`config.mk`:
```
export PLATFORM = asap7
export DESIGN_NAME = fetch_ctrl
export DESIGN_NICKNAME = d
export VERILOG_FILES = /design/src/rtl/fetch_pkg.sv /design/src/rtl/fetch_out_reg.sv /design/src/rtl/fetch_ctrl.sv
export SDC_FILE = /design/constraint.sdc
export NUM_CORES = 1
export LEC_CHECK = 0
export ABC_AREA = 1
export BUFFER_PORTS_ARGS = -buffer_cell BUFx2_ASAP7_75t_R
export CORE_MARGIN = 1.2
export CORE_UTILIZATION = 40
export CORNER = BC
export CTS_BUF_LIST = BUFx4_ASAP7_75t_R BUFx8_ASAP7_75t_R BUFx16f_ASAP7_75t_R
export CTS_CLUSTER_DIAMETER = 50
export DETAILED_ROUTE_END_ITERATION = 6
export PLACE_DENSITY = 0.64
export SETUP_SLACK_MARGIN = 50.0
export SLEW_MARGIN = 20
export SYNTH_ARGS = -nofsm -noshare
export SYNTH_HDL_FRONTEND = slang
export SYNTH_SLANG_ARGS = --single-unit
```
`constraint.sdc`:
```
# times in ps, capacitances in fF
create_clock -name clk -period 300 [get_ports clk]
set_input_delay 30 -clock clk [delete_from_list [all_inputs] [get_ports clk]]
set_output_delay 30 -clock clk [all_outputs]
set_load 5 [all_outputs]
```
`src/rtl/fetch_pkg.sv`:
```
// Shared definitions for the instruction-fetch sequencer: state encoding,
// default widths and the halt-opcode decode helper.
package fetch_pkg;

  localparam int          ADDR_W_DEF   = 8;
  localparam int          DATA_W_DEF   = 32;
  localparam int          CNT_W_DEF    = 16;
  localparam logic [5:0]  HALT_OPC_DEF = 6'b111111;

  typedef enum logic [1:0] {
    ST_IDLE = 2'd0,
    ST_RUN  = 2'd1,
    ST_HALT = 2'd2
  } state_e;

  // True when the opcode field of a fetched word marks a halt instruction.
  function automatic logic is_halt(input logic [5:0] opc, input logic [5:0] halt_opc);
    return (opc == halt_opc);
  endfunction

endpackage

```
`src/rtl/fetch_out_reg.sv`:
```
// One-entry valid/ready output stage between fetch and decode.
// Flush has priority over load; with neither, a completed handshake
// empties the stage, otherwise contents hold.
module fetch_out_reg
  import fetch_pkg::*;
#(
  parameter int ADDR_W = ADDR_W_DEF,
  parameter int DATA_W = DATA_W_DEF
) (
  input  logic              clk,
  input  logic              rst_n,
  input  logic              load_i,
  input  logic              flush_i,
  input  logic [DATA_W-1:0] data_i,
  input  logic [ADDR_W-1:0] pc_i,
  input  logic              ready_i,
  output logic [DATA_W-1:0] data_o,
  output logic [ADDR_W-1:0] pc_o,
  output logic              valid_o
);

  logic [DATA_W-1:0] data_q;
  logic [ADDR_W-1:0] pc_q;
  logic              valid_q;

  // Stage register: flush empties, load captures, handshake drains.
  always_ff @(posedge clk or negedge rst_n) begin
    if (!rst_n) begin
      data_q  <= '0;
      pc_q    <= '0;
      valid_q <= 1'b0;
    end else if (flush_i) begin
      valid_q <= 1'b0;
    end else if (load_i) begin
      data_q  <= data_i;
      pc_q    <= pc_i;
      valid_q <= 1'b1;
    end else if (valid_q && ready_i) begin
      valid_q <= 1'b0;
    end
  end

  assign data_o  = data_q;
  assign pc_o    = pc_q;
  assign valid_o = valid_q;

endmodule

```
`src/rtl/fetch_ctrl.sv`:
```
// Instruction-fetch sequencer: owns the PC, addresses the combinational
// instruction memory, feeds decode through a one-entry output stage and
// stops on a halt opcode until the next start pulse.
module fetch_ctrl
  import fetch_pkg::*;
#(
  parameter int                ADDR_W   = ADDR_W_DEF,
  parameter int                DATA_W   = DATA_W_DEF,
  parameter logic [ADDR_W-1:0] RESET_PC = '0,
  parameter logic [5:0]        HALT_OPC = HALT_OPC_DEF,
  parameter int                CNT_W    = CNT_W_DEF
) (
  input  logic              clk,
  input  logic              rst_n,
  input  logic              start,
  output logic [ADDR_W-1:0] imem_addr,
  input  logic [DATA_W-1:0] imem_data,
  input  logic              br_valid,
  input  logic [ADDR_W-1:0] br_target,
  output logic [DATA_W-1:0] inst_out,
  output logic [ADDR_W-1:0] inst_pc,
  output logic              inst_valid,
  input  logic              inst_ready,
  output logic              busy,
  output logic              halted,
  output logic [CNT_W-1:0]  retired
);

  state_e            state_q;
  logic [ADDR_W-1:0] pc_q;
  logic              busy_q;
  logic              halted_q;
  logic [CNT_W-1:0]  retired_q;

  logic              ld_ok;
  logic              fire;
  logic              restart;
  logic              halt_word;
  logic              out_load;
  logic              out_flush;

  assign imem_addr = pc_q;
  assign ld_ok     = !inst_valid || inst_ready;
  assign fire      = inst_valid && inst_ready;
  // start only matters outside RUN; inside RUN it is ignored.
  assign restart   = start && (state_q != ST_RUN);
  assign halt_word = is_halt(imem_data[DATA_W-1 -: 6], HALT_OPC);

  // A redirect flushes the stage and blocks capture; a restart empties it.
  assign out_flush = ((state_q == ST_RUN) && br_valid) || restart;
  assign out_load  = (state_q == ST_RUN) && !br_valid && ld_ok;

  fetch_out_reg #(
    .ADDR_W (ADDR_W),
    .DATA_W (DATA_W)
  ) u_out (
    .clk     (clk),
    .rst_n   (rst_n),
    .load_i  (out_load),
    .flush_i (out_flush),
    .data_i  (imem_data),
    .pc_i    (pc_q),
    .ready_i (inst_ready),
    .data_o  (inst_out),
    .pc_o    (inst_pc),
    .valid_o (inst_valid)
  );

  // Fetch FSM with PC update and registered busy/halted flags.
  always_ff @(posedge clk or negedge rst_n) begin
    if (!rst_n) begin
      state_q  <= ST_IDLE;
      pc_q     <= RESET_PC;
      busy_q   <= 1'b0;
      halted_q <= 1'b0;
    end else begin
      case (state_q)
        ST_IDLE, ST_HALT: begin
          if (start) begin
            state_q  <= ST_RUN;
            pc_q     <= RESET_PC;
            busy_q   <= 1'b1;
            halted_q <= 1'b0;
          end
        end
        ST_RUN: begin
          if (br_valid) begin
            // Redirect beats a coincident halt word: word dropped, stay in RUN.
            pc_q <= br_target;
          end else if (ld_ok) begin
            if (halt_word) begin
              state_q  <= ST_HALT;
              busy_q   <= 1'b0;
              halted_q <= 1'b1;
            end else begin
              pc_q <= pc_q + 1'b1;
            end
          end
        end
        default: begin
          state_q  <= ST_IDLE;
          busy_q   <= 1'b0;
          halted_q <= 1'b0;
        end
      endcase
    end
  end

  // Saturating retired-instruction counter; a restart clear beats a handshake.
  always_ff @(posedge clk or negedge rst_n) begin
    if (!rst_n) begin
      retired_q <= '0;
    end else if (restart) begin
      retired_q <= '0;
    end else if (fire && (retired_q != {CNT_W{1'b1}})) begin
      retired_q <= retired_q + 1'b1;
    end
  end

  assign busy    = busy_q;
  assign halted  = halted_q;
  assign retired = retired_q;

endmodule
```
`asap7_excerpts/config.mk`:
```
# Excerpt of asap7/config.mk
# The design's config.mk overrides what is set with ?=.
export DONT_USE_CELLS          = *x1p*_ASAP7* *xp*_ASAP7*
export DONT_USE_CELLS          += SDF* ICG*
export IO_PLACER_H             ?= M4
export IO_PLACER_V             ?= M5
export MIN_ROUTING_LAYER       ?= M2
export MIN_CLK_ROUTING_LAYER   ?= M4
export MAX_ROUTING_LAYER       ?= M7
```
`asap7_excerpts/tech.lef`:
```
# Excerpt of asap7/lef/asap7_tech_1x_201209.lef
LAYER M2
  TYPE ROUTING ;
  DIRECTION HORIZONTAL ;
  WIDTH 0.018 ;
  PITCH 0.045 0.036 ;
END M2
LAYER M3
  TYPE ROUTING ;
  DIRECTION VERTICAL ;
  PITCH 0.036 ;
  WIDTH 0.018 ;
END M3
LAYER M4
  TYPE ROUTING ;
  DIRECTION HORIZONTAL ;
  PITCH 0.048 ;
  WIDTH 0.024 ;
END M4
LAYER M5
  TYPE ROUTING ;
  DIRECTION VERTICAL ;
  PITCH 0.048 ;
  WIDTH 0.024 ;
END M5
LAYER M6
  TYPE ROUTING ;
  DIRECTION HORIZONTAL ;
  PITCH 0.064 ;
  WIDTH 0.032 ;
END M6
LAYER M7
  TYPE ROUTING ;
  DIRECTION VERTICAL ;
  PITCH 0.064 ;
  WIDTH 0.032 ;
  TYPE ROUTING ;
  DIRECTION VERTICAL ;
END M7
# Excerpt of asap7/lef/asap7sc7p5t_28_R_1x_220121a.lef
SITE asap7sc7p5t
  CLASS CORE ;
  SIZE 0.054 BY 0.270 ;
END asap7sc7p5t
```
`asap7_excerpts/setRC.tcl`:
```
# Excerpt of asap7/setRC.tcl
# kohm/um and fF/um, for estimates until the routed wires are extracted.
set_layer_rc -layer M2 -resistance 4.62311E-02 -capacitance 1.84542E-01
set_layer_rc -layer M3 -resistance 3.63251E-02 -capacitance 1.53955E-01
set_layer_rc -layer M4 -resistance 2.03083E-02 -capacitance 1.89434E-01
set_layer_rc -layer M5 -resistance 1.93005E-02 -capacitance 1.71593E-01
set_layer_rc -layer M6 -resistance 1.18619E-02 -capacitance 1.76146E-01
set_layer_rc -layer M7 -resistance 1.25311E-02 -capacitance 1.47030E-01
set_wire_rc -signal -resistance 3.23151E-02 -capacitance 1.73323E-01
set_wire_rc -clock -resistance 5.13971E-02 -capacitance 1.44549E-01
```
`asap7_excerpts/cells.lib`:
```
/* Parts of the Liberty data used for synthesis and timing (excerpt, values as in the source).
   Cells: for some kinds of gate, the type with the most instances after synthesis of the first run.
   Some cells of the worst setup path after synthesis of the first run are included. Some of that
   path's arcs have their delay table, with only the index points near the path's slews and loads.
   Where several tables fit an arc's edges, the slowest sets its delay; tables that set no delay on
   this path are left out. The other tables are samples, cut to their first index points. All files
   have the units and conditions of the first. Everything else is left out. */
/* asap7/lib/NLDM/asap7sc7p5t_AO_RVT_FF_nldm_211120.lib.gz */
library (asap7sc7p5t_AO_RVT_FF_nldm_211120) {
  delay_model : table_lookup;
  capacitive_load_unit (1,ff);
  leakage_power_unit : "1pW";
  time_unit : "1ps";
  voltage_unit : "1V";
  nom_temperature : 0;
  nom_voltage : 0.77;
  operating_conditions (PVT_0P77V_0C) {
    process : 1;
    temperature : 0;
    voltage : 0.77;
  }
  lu_table_template (delay_template_7x7_x1) {
    variable_1 : input_net_transition;
    variable_2 : total_output_net_capacitance;
  }
  cell (AOI21x1_ASAP7_75t_R) {
    area : 0.11664;
    pin (Y) {
      direction : output;
      function : "(!A1 * !B) + (!A2 * !B)";
      timing () {
        related_pin : "A2";
        timing_sense : negative_unate;
        timing_type : combinational;
        cell_rise (delay_template_7x7_x1) {
          index_1 ("5, 10");
          index_2 ("0.36, 0.72");
          values ( \
            "6.61904, 7.57595", \
            "7.76555, 8.77546" \
          );
        }
      }
    }
    pin (A1) {
      direction : input;
      capacitance : 1.23979;
    }
    pin (A2) {
      direction : input;
      capacitance : 1.08977;
    }
    pin (B) {
      direction : input;
      capacitance : 1.24162;
    }
  }
}
/* asap7/lib/NLDM/asap7sc7p5t_INVBUF_RVT_FF_nldm_220122.lib.gz */
library (asap7sc7p5t_INVBUF_RVT_FF_nldm_211120) {
  lu_table_template (delay_template_7x7_x1) {
    variable_1 : input_net_transition;
    variable_2 : total_output_net_capacitance;
  }
  cell (BUFx6f_ASAP7_75t_R) {
    area : 0.1458;
    pin (Y) {
      direction : output;
      function : "A";
      timing () {
        related_pin : "A";
        timing_sense : positive_unate;
        timing_type : combinational;
        cell_rise (delay_template_7x7_x1) {
          index_1 ("10, 20");
          index_2 ("5.76, 11.52");
          values ( \
            "14.4453, 17.3573", \
            "17.0001, 19.9247" \
          );
        }
      }
    }
    pin (A) {
      direction : input;
      capacitance : 1.33316;
    }
  }
  cell (INVx1_ASAP7_75t_R) {
    area : 0.04374;
    leakage_power () {
      value : 32.6162;
    }
    pin (Y) {
      direction : output;
      function : "!A";
    }
    pin (A) {
      direction : input;
      capacitance : 0.683716;
    }
  }
  cell (INVx4_ASAP7_75t_R) {
    area : 0.08748;
    pin (Y) {
      direction : output;
      function : "!A";
      timing () {
        related_pin : "A";
        timing_sense : negative_unate;
        timing_type : combinational;
        cell_rise (delay_template_7x7_x1) {
          index_1 ("10, 20, 40");
          index_2 ("5.76, 11.52");
          values ( \
            "8.66203, 12.5825", \
            "11.3592, 15.9754", \
            "15.041, 21.2557" \
          );
        }
      }
    }
    pin (A) {
      direction : input;
      capacitance : 2.5933;
    }
  }
}
/* asap7/lib/NLDM/asap7sc7p5t_OA_RVT_FF_nldm_211120.lib.gz */
library (asap7sc7p5t_OA_RVT_FF_nldm_211120) {
  lu_table_template (delay_template_7x7_x1) {
    variable_1 : input_net_transition;
    variable_2 : total_output_net_capacitance;
  }
  cell (OAI21x1_ASAP7_75t_R) {
    area : 0.11664;
    pin (Y) {
      direction : output;
      function : "(!A1 * !A2) + (!B)";
      timing () {
        related_pin : "B";
        timing_sense : negative_unate;
        timing_type : combinational;
        when : "(!A1 * A2)";
        cell_fall (delay_template_7x7_x1) {
          index_1 ("10, 20, 40");
          index_2 ("2.88, 5.76");
          values ( \
            "12.2977, 18.1639", \
            "15.2334, 21.1872", \
            "19.3571, 26.8192" \
          );
        }
      }
    }
    pin (A1) {
      direction : input;
      capacitance : 1.23921;
    }
    pin (A2) {
      direction : input;
      capacitance : 1.07892;
    }
    pin (B) {
      direction : input;
      capacitance : 1.37889;
    }
  }
}
/* asap7/lib/NLDM/asap7sc7p5t_SIMPLE_RVT_FF_nldm_211120.lib.gz */
library (asap7sc7p5t_SIMPLE_RVT_FF_nldm_250407) {
  lu_table_template (delay_template_7x7) {
    variable_1 : input_net_transition;
    variable_2 : total_output_net_capacitance;
  }
  power_lut_template (power_template_7x7) {
    variable_1 : input_transition_time;
    variable_2 : total_output_net_capacitance;
  }
  cell (NAND2x2_ASAP7_75t_R) {
    area : 0.1458;
    pin (Y) {
      direction : output;
      function : "(!A) + (!B)";
      timing () {
        related_pin : "B";
        timing_sense : negative_unate;
        timing_type : combinational;
        cell_rise (delay_template_7x7) {
          index_1 ("10, 20, 40");
          index_2 ("5.76, 11.52");
          values ( \
            "14.0515, 21.8378", \
            "17.418, 25.23", \
            "22.9483, 32.1045" \
          );
        }
      }
    }
    pin (A) {
      direction : input;
      capacitance : 2.09909;
    }
    pin (B) {
      direction : input;
      capacitance : 2.22176;
    }
  }
  cell (NOR2x1_ASAP7_75t_R) {
    area : 0.08748;
    cell_leakage_power : 45.8729;
    leakage_power () {
      value : 45.8729;
    }
    pin (Y) {
      direction : output;
      function : "(!A * !B)";
      internal_power () {
        related_pin : "B";
        rise_power (power_template_7x7) {
          index_1 ("5, 10");
          index_2 ("0.72, 1.44");
          values ( \
            "0.582777, 0.596245", \
            "0.567803, 0.578972" \
          );
        }
      }
    }
    pin (A) {
      direction : input;
      capacitance : 1.08944;
    }
    pin (B) {
      direction : input;
      capacitance : 1.10419;
    }
  }
  cell (NOR2x2_ASAP7_75t_R) {
    area : 0.1458;
    pin (Y) {
      direction : output;
      function : "(!A * !B)";
      timing () {
        related_pin : "B";
        timing_sense : negative_unate;
        timing_type : combinational;
        cell_fall (delay_template_7x7) {
          index_1 ("10, 20");
          index_2 ("1.44, 2.88, 5.76");
          values ( \
            "7.20706, 9.18673, 12.7118", \
            "8.93499, 11.553, 15.7468" \
          );
        }
      }
    }
    pin (A) {
      direction : input;
      capacitance : 2.10831;
    }
    pin (B) {
      direction : input;
      capacitance : 2.22658;
    }
  }
}
/* asap7/lib/NLDM/asap7sc7p5t_SEQ_RVT_FF_nldm_220123.lib */
library (asap7sc7p5t_SEQ_RVT_FF_nldm_220123) {
  lu_table_template (delay_template_7x7) {
    variable_1 : input_net_transition;
    variable_2 : total_output_net_capacitance;
  }
  power_lut_template (passive_power_template_7x1) {
    variable_1 : input_transition_time;
  }
  cell (DFFASRHQNx1_ASAP7_75t_R) {
    area : 0.37908;
    leakage_power () {
      value : 190.671;
    }
    pin (QN) {
      direction : output;
      function : "IQN";
      timing () {
        related_pin : "CLK";
        timing_sense : non_unate;
        timing_type : rising_edge;
        cell_fall (delay_template_7x7) {
          index_1 ("5, 10");
          index_2 ("2.88, 5.76, 11.52");
          values ( \
            "46.7566, 56.3899, 71.9257", \
            "48.2945, 57.9249, 73.4601" \
          );
        }
      }
    }
    pin (CLK) {
      direction : input;
      capacitance : 0.503152;
      internal_power () {
        when : "(!D * !RESETN * !SETN * !QN)";
        rise_power (passive_power_template_7x1) {
          index_1 ("5, 10");
          values ( \
            "0.3345, 0.32966" \
          );
        }
      }
    }
    pin (D) {
      direction : input;
      capacitance : 0.623429;
    }
    pin (RESETN) {
      direction : input;
      capacitance : 0.802909;
    }
    pin (SETN) {
      direction : input;
      capacitance : 1.16446;
    }
    ff (IQN,IQNN) {
      clear : "!SETN";
      clocked_on : "CLK";
      next_state : "!D";
      preset : "!RESETN";
    }
  }
}
```
# Word level (Yosys, flattened, before mapping)
# Cells that the tools add are included.
[totals] wordCells=65 in_bits=45 out_inout_bits=67 regBits=69
[classes] n_bitwise=1 mux=25 add_sub_neg=2 reduce_logical=18 n_eq_ne=11
[ops] cell="two-way mux 16 bit" count=2
[ops] cell="two-way mux 8 bit" count=4
[ops] cell="adder 16 x 1 -> 16 bit, second input constant" count=1
[ops] cell="inequality test 16 bit, second input constant" count=1
[ops] cell="one-hot mux 8 bit (2 select lines)" count=1
[ops] cell="two-way mux 1 bit" count=11
[ops] cell="adder 8 x 1 -> 8 bit, second input constant" count=1
[ops] cell="two-way mux 2 bit" count=4
[ops] cell="inequality test 2 bit, second input constant" count=4
[ops] cell="AND reduction 4 bit" count=2
[ops] cell="equality test 6 bit, second input constant" count=1
[ops] cell="logical AND 1 bit" count=6
[ops] cell="inequality test 3 bit, second input constant" count=2
[ops] cell="one-hot mux 1 bit (2 select lines)" count=2
[ops] cell="one-hot mux 2 bit (2 select lines)" count=1
[ops] cell="nonzero test 2 bit" count=2
[ops] cell="nonzero test 3 bit" count=1
[ops] cell="equality test 2 x 1 -> 1 bit, second input constant" count=1
[ops] cell="equality test 2 bit, second input constant" count=1
[ops] cell="zero test 1 bit" count=2
[ops] cell="zero test 2 bit" count=1
[ops] cell="logical OR 1 bit" count=2
[ops] cell="inequality test 2 x 1 -> 1 bit, second input constant" count=1
[ops] cell="AND reduction 2 bit" count=1
[ops] cell="other kinds (2)" count=2

# Longest topological paths before layout
# Gate-level depths: netlist of the first run.
[logic_depth] ltp_word=5 mapped_depth=8 mapped_depth_nobuf=8

# By module
# From an unflattened synthesis of the first run, not the netlist that was laid out.
[hier_totals] hier_cells=459 area_unflattened_um2=73.396
[by_module_without_submodules] mod="fetch_out_reg" area_per_inst_um2=43.550 instances=1 seq_area_each_um2=15.542 cells_per_inst=225
[by_module_without_submodules] mod="fetch_ctrl" area_per_inst_um2=29.845 instances=1 seq_area_each_um2=9.856 cells_per_inst=234

# Least setup slack after synthesis of the first run
# Ideal clock, no wire load.
[synth_timing] path_type="flip-flop to flip-flop" from="reg state_q[0]" to="reg pc_q[7], in the netlist imem_addr[7]" period_less_slack_ps=194.4 n_path_buf=2 required_time_ps=284.8 path_stages_with_launch=9 t_arrival_ps=179.2 path_slack_ps=105.6 setup_time_ps=15.2 cell_sequence="DFFASRHQNx1 INVx4 AND3x1 BUFx6f OAI21x1 NAND2x2 BUFx12f NOR2x2 AOI21x1"
[synth_between] elab_chain_len=4 word_cells_on_any_way=10 cone_classes="eq/ne: 5; mux: 1; reduce/logical: 4"
[synth_lines] element="start: declaration" line_no="fetch_ctrl.sv:29" rtl="state_e state_q;"
[synth_lines] element="start signal: assignment" line_no="fetch_ctrl.sv:72" rtl="state_q <= ST_IDLE;"
[synth_lines] element="start signal: assignment" line_no="fetch_ctrl.sv:80" rtl="state_q <= ST_RUN;"
[synth_lines] element="start signal: assignment" line_no="fetch_ctrl.sv:92" rtl="state_q <= ST_HALT;"
[synth_lines] element="equality test 2 bit / zero test 2 bit (equally long branches)" line_no="fetch_ctrl.sv:77" rtl="case (state_q)"
[synth_lines] element="OR reduction 2 bit" line_no="fetch_ctrl.sv:77"
[synth_lines] element="inequality test 2 bit (no source line) / nonzero test 2 bit (equally long branches)"
[synth_lines] element="AND reduction 4 bit (no source line)"
[synth_lines] element="end signal: assignment" line_no="fetch_ctrl.sv:89" rtl="pc_q <= br_target;"
[synth_lines] element="end signal: assignment" line_no="fetch_ctrl.sv:96" rtl="pc_q <= pc_q + 1'b1;"
[synth_lines] element="end: declaration" line_no="fetch_ctrl.sv:30" rtl="logic [ADDR_W-1:0] pc_q;"
# Several ways; a longest one is shown, not always the timed one.
# A chain may end at the register's enable or synchronous reset.

# Worst setup path after layout of the first run
[layout_timing] from="reg state_q[0]" to="reg pc_q[1], in the netlist imem_addr[1]"
# Same word-level chain as after synthesis.

# The excerpt's cells in the synthesized netlist of the first run
[synth_cell_usage] cell_type="NOR2x1" count=84 area_um2=7.348
[synth_cell_usage] cell_type="INVx1" count=83 area_um2=3.630
[synth_cell_usage] cell_type="DFFASRHQNx1" count=67 area_um2=25.398
[synth_cell_usage] cell_type="AOI21x1" count=22 area_um2=2.566
[synth_cell_usage] cell_type="OAI21x1" count=13 area_um2=1.516
[synth_cell_usage] cell_type="BUFx6f" count=5 area_um2=0.729
[synth_cell_usage] cell_type="NOR2x2" count=3 area_um2=0.437
[synth_cell_usage] cell_type="NAND2x2" count=1 area_um2=0.146
[synth_cell_usage] cell_type="INVx4" count=1 area_um2=0.087
[synth_cell_usage] cell_type="other types (19)" count=126 area_um2=12.364
[synth_cell_usage] cell_type="total" count=405 area_um2=54.223

# Cell delays on the worst setup path before layout of the first run
# Ideal clock, no wire load.
[synth_launch] path_type="flip-flop to flip-flop" launch_clk_at_ps=0.0
[synth_arcs] cell_type="DFFASRHQNx1" arc="CLK->QN" edge_in_out="rise->fall" input_slew_ps=0.0 output_load_fF=5.28 cell_delay_ps=53.3 t_out_ps=53.3
[synth_arcs] cell_type="INVx4" arc="A->Y" edge_in_out="fall->rise" input_slew_ps=38.2 output_load_fF=6.30 cell_delay_ps=15.3 t_out_ps=68.5
[synth_arcs] cell_type="AND3x1" arc="A->Y" edge_in_out="rise->rise" input_slew_ps=18.7 output_load_fF=1.33 cell_delay_ps=21.7 t_out_ps=90.3
[synth_arcs] cell_type="BUFx6f" arc="A->Y" edge_in_out="rise->rise" input_slew_ps=12.9 output_load_fF=7.51 cell_delay_ps=16.1 t_out_ps=106.4
[synth_arcs] cell_type="OAI21x1" arc="B->Y" edge_in_out="rise->fall" input_slew_ps=11.0 output_load_fF=5.49 cell_delay_ps=17.9 t_out_ps=124.3
[synth_arcs] cell_type="NAND2x2" arc="B->Y" edge_in_out="fall->rise" input_slew_ps=29.8 output_load_fF=5.91 cell_delay_ps=20.3 t_out_ps=144.6
[synth_arcs] cell_type="BUFx12f" arc="A->Y" edge_in_out="rise->rise" input_slew_ps=25.1 output_load_fF=13.59 cell_delay_ps=19.1 t_out_ps=163.7
[synth_arcs] cell_type="NOR2x2" arc="B->Y" edge_in_out="rise->fall" input_slew_ps=12.0 output_load_fF=1.09 cell_delay_ps=7.0 t_out_ps=170.8
[synth_arcs] cell_type="AOI21x1" arc="A2->Y" edge_in_out="fall->rise" input_slew_ps=9.8 output_load_fF=0.62 cell_delay_ps=8.5 t_out_ps=179.2
[synth_capture] t_arrival_ps=179.2 required_time_ps=284.8 path_slack_ps=105.6

==> run metrics, run 1 <==
outcome complete, no violations; CORE AREA 131 um^2; Fmax 4380 MHz; type of origin of the critical path flop; Reg2Reg Setup Slack 72 ps; Peak VDD IR 4.84 mV; Rows 42; worst-margin pin slew 122 ps; HP Class input pin to flop; Slew Limit Fails 0; register area share after synthesis 46.8%; final std cells w/o fill 707; layout cell share with drive strength beyond 1 29.7%; cell taking the most area after synthesis DFFASRHQNx1; Worst setup endpoint imem_addr[1]$_DFFE_PN0P_; TritonCTS clock tree done; Slowest cell on crit path DFFASRHQNx1; Hold Buf Count CTS 35; distinct cell type count after synthesis 28; area of the mapped netlist 54.2 um^2; CP Data Arrival Time 260 ps; worst r2r dst imem_addr[1]$_DFFE_PN0P_; Die H 14.0 um; CP max stage delay 59 ps; grt ovf 0; normalized max-slew margin 62.0%; Starting Density 41.4%; CTS H-tree lvls 3; port buffer count 111; #FFs+latches synth 67; Reg2Reg Launch Point state_q[0]$_DFFE_PN0P_; kind of critical path flop to flop; antenna-violating nets left 0; CTS buffer count 9; wl on M2 446 um; number of inserted diodes 0; vias in the first global route 3881; Max-Cap Viols 0; endpoints failing setup 0; vias per cell 5.75; Clock transition at path regs 16 ps; Final Hold Vio Count 0; Avg Cell Area, Syn 0.134 um^2; drt total wl 1130 um; Die ar. 197 um^2; root buffer cell BUFx4; commonest cells in the netlist 84 x NOR2x1, 83 x INVx1, 67 x DFFASRHQNx1, 50 x AO21x1, 28 x NAND2x1; maximum clock path buffer count 2; # DRC 0; vias 4062; worst-skew pair later-pin latency 46 ps; Critical Path Source state_q[0]$_DFFE_PN0P_; TNS Setup 0 ps; M3 WL 504 um; P&R area growth vs syn 30.6%; leakage power 32.2 nW; mean routed wirelength per cell 1.59 um; io pins 112; drt first-iter violations 115; Clock Sinks 67; die width 14.0 um; Worst Setup End Kind flop; worst hold slack 4.58 ps; most common cell in the netlist NOR2x1; WP data required 332 ps; Final nets 664; Gate Count Post-Synth 405; DR WL M4 98 um; Placer Congestion 0.538; pwr dens 14400 mW/mm^2; worst slack, placed 77.3 ps; min cycle time layout 228 ps; Post-synth ARST share 100%; Placed Cells 657; synth warn 1; Post-CTS Setup Bufs 0; CP max FO 13; largest cells by area after synthesis DFFASRHQNx1 47%, NOR2x1 14%, AO21x1 8.1%; post-cts resize count 0; clock skew 2.74 ps; Synth top area share 46.8%; reg2reg path depth 6; total track usage 7.27%; first-pass GRT wire length 1840 um; hpwl dp 841 um; Pre-Repair DR Iteration Count 4; largest net degree at the start of global routing 41; Total Power 1.02 mW; post-route setup slack 71.8 ps; RSZ-0062 raised after global routing false; critical-path cell list INVx4 > AND3x1 > OAI21x1 > NAND2x2 > NOR2x1 > AOI21x1; Final period util 76.1%; Synth Flop Type DFFASRHQNx1
-- flip-flops by register name, summed over array words and instances (netlist names) --
| name | count |
|---|---|
| imem_addr | 8 |
| retired | 16 |
| state_q | 2 |
| u_out.data_o | 32 |
| u_out.pc_o | 8 |
| u_out.valid_o | 1 |
-- worst min-delay path by stage --
| stage | start | to | slack [ps] | cells after the start |
|---|---|---|---|---|
| CTS | start | state_q[0]$_DFFE_PN0P_ | 3 | 2 |
| floorplan | rst_n | imem_addr[0]$_DFFE_PN0P_ | 13 | 0 |
| global placement | retired[7]$_DFFE_PN0P_ | retired[7]$_DFFE_PN0P_ | 41 | 1 |
| global route | start | state_q[0]$_DFFE_PN0P_ | 1 | 2 |
| finish | start | state_q[0]$_DFFE_PN0P_ | 5 | 2 |
| detailed placement | retired[7]$_DFFE_PN0P_ | retired[7]$_DFFE_PN0P_ | 42 | 1 |
-- cells by family (layout without fill, tap and decap cells) --
kind of cell	after synthesis	in the layout	synth area share [%]
AOI/OAI and AO/OA	93	93	17.4
and+or+nand+nor	141	141	24.5
DFF	67	67	46.8
other	1	67	0.0807
xor gates and xnor gates	4	4	1.18
buffers and inverters	99	251	9.92
-- metal layers --
layer	vias up	share of wire, %	global-route usage (%)
M1	1600	-	-
M2	2180	40	16.2
M3	209	45	13.2
M4	73	8.7	2.88
M5	0	6.8	3.81
M6	0	0	0
M7	-	0	0
-- cell usage in the layout, fill, tap and decap left out, types with 9 or more instances in the layout --
cell type and n:
BUFx2 146, NOR2x1 84, INVx1 83, DFFASRHQNx1 67
TIEHIx1 67, AO21x1 50, NAND2x1 28, AOI21x1 22
OAI21x1 13, BUFx4 11, AND3x1 9
-- final cells by class --
type	count	area [um^2]
clock buffer	13	1.47
clock inverter	2	0.131
fill	764	60.2
inverter	85	3.78
multi-input combinational	238	23.4
sequential	67	25.4
tap	84	2.45
tie	67	2.93
timing repair buffer	151	11.3
-- report_power, final --
group          internal (mW)  switching (mW)
sequential             0.337          0.0524
clock                  0.119           0.116
combinational          0.153           0.245
-- stage by stage --
| stage | area [um^2] | util, % |
|---|---|---|
| floorplan | 57.1 | - |
| global placement | 66.7 | 50.9 |
| detailed placement | 66.7 | 50.9 |
| CTS | 70.8 | 54.0 |
| global route | 70.8 | 54.0 |
| finish | 70.8 | 54.0 |
-- worst max-delay path: cells and delay by family, from the launching register on --
family / cells / cell delay, ps
AND/OR/NAND/NOR: 3 / 97
AO/OA/AOI/OAI: 2 / 42
flip-flops: 1 / 59
buffers and inverters: 1 / 10
Power figures use the tool's default switching activity.
==> inputs of run 2 (changes only) <==
==> constraint.sdc (replaced) <==
# times in ps, capacitances in fF
create_clock -name clk -period 218 [get_ports clk]
set_input_delay 21.8 -clock clk [delete_from_list [all_inputs] [get_ports clk]]
set_output_delay 21.8 -clock clk [all_outputs]
set_load 5 [all_outputs]
==> run 2 against run 1 <==
First-iteration DRC count is 21% lower. Power is 50% higher. Final area is 16% higher. Largest cell class unchanged. Maximum frequency is 29% higher. Critical path type unchanged. Wire length is 18% higher. Final cell count is 14% higher.
==> run metrics, run 2 (synthesized netlist as in run 1, its figures left out) <==
WP data required 251 ps; TNS Setup 0 ps; CP Data Arrival Time 210 ps; Multi-input gate area 24.8 um^2; number of inserted diodes 0; worst slack, placed 22.3 ps; Pre-Repair DR Iteration Count 2; worst-margin pin slew 104 ps; root buffer cell BUFx4; mean routed wirelength per cell 1.64 um; RSZ-0062 raised after global routing true; Util after Layout 62.8%; vias 4601; wl on M2 486 um; most frequent cells in the layout 183 x BUFx2, 76 x NOR2x1, 73 x INVx1, 67 x DFFASRHQNx1, 67 x TIEHIx1; drt total wl 1330 um; layout cell share with drive strength beyond 1 43.2%; worst-skew pair later-pin latency 47 ps; Max-Cap Viols 0; io pins 112; Clock Sinks 67; die width 14.0 um; first-pass GRT wire length 2010 um; pwr dens 18700 mW/mm^2; Final Hold Vio Count 0; drt first-iter violations 91; commonest non-fill, non-tap cell in the layout BUFx2; Final nets 764; maximum clock path buffer count 2; Fillers 727; P&R area growth vs syn 51.9%; grt ovf 0; Clock transition at path regs 18 ps; Rows 42; Total Power 1.54 mW; vias per cell 5.69; CTS H-tree lvls 3; HP Class input pin to flop; Starting Density 41.4%; Worst Setup End Kind flop; max reg flops 32; uppermost layer routed M5; Fmax 5650 MHz; Die ar. 197 um^2; register area 25.4 um^2; CTS buffer count 9; Placer Congestion 0.534; min cycle time layout 177 ps; CORE AREA 131 um^2; outcome complete, no violations; vias in the first global route 4254; clock skew 3.26 ps; type of origin of the critical path flop; final std cells w/o fill 808; port buffer count 111; endpoints failing setup 0; leakage power 43.6 nW; normalized max-slew margin 67.6%; Final period util 81.1%; TritonCTS clock tree done; total track usage 7.85%; DR WL M4 115 um; Slew Limit Fails 0; M3 WL 656 um; kind of critical path flop to flop; CP max FO 7; # DRC 0; post-route setup slack 41.1 ps; antenna-violating nets left 0; Die H 14.0 um; Placed Cells 660; hpwl dp 877 um; Peak VDD IR 6.09 mV; largest net degree at the start of global routing 43
run 2: layout make-up:
class	count	area share, %
Inverter	85	4.78
Tap cell	84	2.97
Clock buffer	11	1.45
Clock inverter	5	0.531
Sequential cell	67	30.8
Timing Repair Buffer	251	25.8
Tie cell	67	3.56
Multi-Input combinational cell	238	30.1
run 2: where the power goes:
group / internal, mW / total (mW) / switching (mW) / leakage (nW)
registers: 0.463 / 0.528 / 0.0649 / 7.56
logic: 0.299 / 0.687 / 0.387 / 34.7
clock network: 0.145 / 0.325 / 0.181 / 1.24
total: 0.907 / 1.54 / 0.633 / 43.6
run 2: stage by stage:
step / cell area (um^2) / hold slack (ps)
6_report: 82.3 / 1.13
5_1_grt: 82.3 / 0.0751
4_1_cts: 77.8 / 0.380
3_5_place_dp: 67.4 / 36.9
3_3_place_gp: 67.4 / 36.6
2_1_floorplan: 57.7 / 4.90
run 2: final timing paths:
path / start / to / slack, ps / depth (start not counted)
worst max-delay path: retired[6]$_DFFE_PN0P_ / retired[2]$_DFFE_PN0P_ / 41 / 7
worst min-delay path: br_target[5] / imem_addr[5]$_DFFE_PN0P_ / 1 / 4
worst max register to register: retired[6]$_DFFE_PN0P_ / retired[2]$_DFFE_PN0P_ / 41 / 7
worst min register to register: retired[15]$_DFFE_PN0P_ / retired[15]$_DFFE_PN0P_ / 44 / 1
max in group asynchronous: rst_n / u_out.data_o[26]$_DFFE_PN0P_ / 142 / 4
min in group asynchronous: rst_n / u_out.data_o[7]$_DFFE_PN0P_ / 6 / 3
run 2: what timing repair did:
item / 4_1_cts / 5_1_grt
gates cloned: 1 / 5
hold buffers: 77 / 0
setup buffers: 25 / 24
pin swaps: 18 / 23
endpoints found under the setup margin: 69 / 77
resized for setup: 17 / 50
endpoints found under the hold margin: 65 / 0
run 2: metal layers:
metal | global-route usage (%) | vias to the layer above
M1 | - | 1798
M3 | 15.9 | 246
M7 | 0 | -
M5 | 3.26 | 0
M6 | 0 | 0
M4 | 2.66 | 76
M2 | 16.6 | 2481
run 2: critical path, stage by stage (launching register included):
cell	delay [ps]
DFFASRHQNx1	51
NOR2x1	14
NAND2x1	15
NOR2x1	13
AOI21x1	25
BUFx6f	24
AOI21x1	9
NOR2x1	9
==> inputs of run 3 (changes only) <==
--- a/config.mk
+++ b/config.mk
@@ -13,7 +13,7 @@
 export CTS_BUF_LIST = BUFx4_ASAP7_75t_R BUFx8_ASAP7_75t_R BUFx16f_ASAP7_75t_R
 export CTS_CLUSTER_DIAMETER = 50
 export DETAILED_ROUTE_END_ITERATION = 6
-export PLACE_DENSITY = 0.64
+export PLACE_DENSITY = 0.67
 export SETUP_SLACK_MARGIN = 50.0
 export SLEW_MARGIN = 20
 export SYNTH_ARGS = -nofsm -noshare
==> constraint.sdc (replaced) <==
# times in ps, capacitances in fF
create_clock -name clk -period 160 [get_ports clk]
set_input_delay 16 -clock clk [delete_from_list [all_inputs] [get_ports clk]]
set_output_delay 16 -clock clk [all_outputs]
set_load 5 [all_outputs]
==> run 3 against run 2 <==
The run now ends with negative setup slack unresolved. Count of clock-buffer cells in the layout unchanged. Sequential share of layout area down 4.6 points. Clock power up 30%. Flip-flop and latch count unchanged. Power up 59%. Clock skew down 0.66 ps. Global-route usage up 1.5 points. Wire length up 14%. First-iteration DRC count down 9.9%. Combinational power up 92%. Core utilization up 11 points. Final cell count up 15%. Critical endpoint is now u_out.data_o[25]$_DFFE_PN0P_. Largest cell class is now buffers. Highest routed layer unchanged.
==> run metrics, run 3 (synthesized netlist as in run 1, its figures left out) <==
wl on M2 503 um; CTS H-tree lvls 3; root buffer cell BUFx4; Multi-input gate area 26.3 um^2; final std cells w/o fill 928; hold_sp br_target[4]; most frequent cells in the layout 194 x BUFx3, 123 x BUFx2, 67 x DFFASRHQNx1, 67 x TIEHIx1, 59 x INVx1; failing checks negative setup slack; number of inserted diodes 0; reg2reg path depth 6; Rows 42; Max-Cap Viols 0; total track usage 9.34%; type of origin of the critical path flop; WP data required 193 ps; worst r2r dst u_out.data_o[25]$_DFFE_PN0P_; Clock Sinks 67; drt total wl 1520 um; Placer Congestion 0.534; post-place instance area 72.5 um^2; vias in the first global route 4989; # DRC 0; CORE AREA 131 um^2; first-pass GRT wire length 2330 um; WHS Path Cells 5; antenna-violating nets left 0; Slew Limit Fails 0; kind of critical path flop to flop; TritonCTS clock tree done; Reg2Reg Launch Point state_q[0]$_DFFE_PN0P_; CP max FO 7; vias 5153; Final Hold Vio Count 0; pwr dens 25300 mW/mm^2; Reg2Reg Setup Slack -16 ps; commonest non-fill, non-tap cell in the layout BUFx3; Worst Setup End Kind flop; CP Data Arrival Time 209 ps; HP Class input pin to flop; mean routed wirelength per cell 1.64 um; worst slack, placed -9.48 ps; Final nets 884; hpwl dp 932 um; worst hold slack 2.67 ps; Placed Cells 714; min cycle time layout 176 ps; outcome finished with violations; register area 25.4 um^2; CTS buffer count 9; drt first-iter violations 82; M3 WL 819 um; DR WL M4 115 um; clock skew 2.61 ps; port buffer count 111; Starting Density 41.4%; Fillers 600; leakage power 59.0 nW; Peak VDD IR 11.9 mV; Final period util 110%; largest net degree at the start of global routing 34; normalized max-slew margin 77.3%; design area 96.9 um^2; post-route setup slack -15.7 ps; worst-margin pin slew 72.5 ps; endpoints failing setup 67; TNS Setup -647 ps; P&R area growth vs syn 78.7%; Pre-Repair DR Iteration Count 4; vias per cell 5.55; io pins 112; maximum clock path buffer count 2; worst-skew pair later-pin latency 47 ps; Die ar. 197 um^2; Die H 14.0 um; RSZ-0062 raised after global routing true; Fmax 5690 MHz; grt ovf 0; max reg flops 32; worst hold endpoint imem_addr[4]$_DFFE_PN0P_; die width 14.0 um; layout cell share with drive strength beyond 1 55.2%; Clock transition at path regs 17 ps
run 3: cell types whose count changed in the layout (fill, tap and decap cells not counted), moves of 8 or more:
| cell | change |
|---|---|
| BUFx6f | +26 |
| BUFx2 | -60 |
| INVx3 | +8 |
| NOR2x1 | -19 |
| INVx1 | -14 |
| NOR2x2 | +19 |
| BUFx3 | +149 |
run 3: report_power, final:
part           internal (mW)  switching [mW]
combinational          0.683           0.636
clock                  0.189           0.234
sequential             0.631          0.0746
run 3: layer usage:
metal	vias to the layer above	global-route usage [%]	share of wire [%]
M4	80	2.68	7.6
M6	0	0	0
M2	2744	17.8	33
M7	-	0	0
M1	2042	-	-
M3	287	21.0	54
M5	0	3.81	5.3
run 3: metrics by stage:
stage / utilization (%) / total power, mW
6_report: 74.0 / 2.45
5_1_grt: 74.0 / 2.52
4_1_cts: 70.8 / 2.35
3_5_place_dp: 55.3 / 1.56
3_3_place_gp: 55.3 / 1.56
2_1_floorplan: - / 1.30
run 3: area by class of cell:
cell class	instances	area share, %
clock buffer	11	1.23
tie	67	3.02
inverter	85	4.47
multi-input combinational	240	27.1
sequential	67	26.2
timing repair buffer	369	35.1
tap	84	2.53
clock inverter	5	0.346
run 3: critical path: stages, from the launching register on:
cell,delay (ps)
DFFASRHQNx1,59
NOR2x2,21
BUFx3,18
AND3x4,23
BUFx12f,18
NOR2x2,7
AO21x1,12
run 3: timing repair:
item	in CTS	in global routing
hold endpoints to repair	54	0
resized for setup	198	25
gates cloned	11	2
pin swaps	18	27
hold buffers	78	0
endpoints found under the setup margin	134	134
setup buffers	75	32
run 3: worst max path at each step:
stage,from,to,slack (ps)
finish,state_q[0]$_DFFE_PN0P_,u_out.data_o[25]$_DFFE_PN0P_,-16
global route,retired[4]$_DFFE_PN0P_,retired[12]$_DFFE_PN0P_,-21
CTS,state_q[1]$_DFFE_PN0P_,u_out.data_o[18]$_DFFE_PN0P_,-12
detailed placement,state_q[0]$_DFFE_PN0P_,imem_addr[7]$_DFFE_PN0P_,-9
global placement,state_q[0]$_DFFE_PN0P_,imem_addr[7]$_DFFE_PN0P_,-6
floorplan,state_q[0]$_DFFE_PN0P_,imem_addr[7]$_DFFE_PN0P_,-34
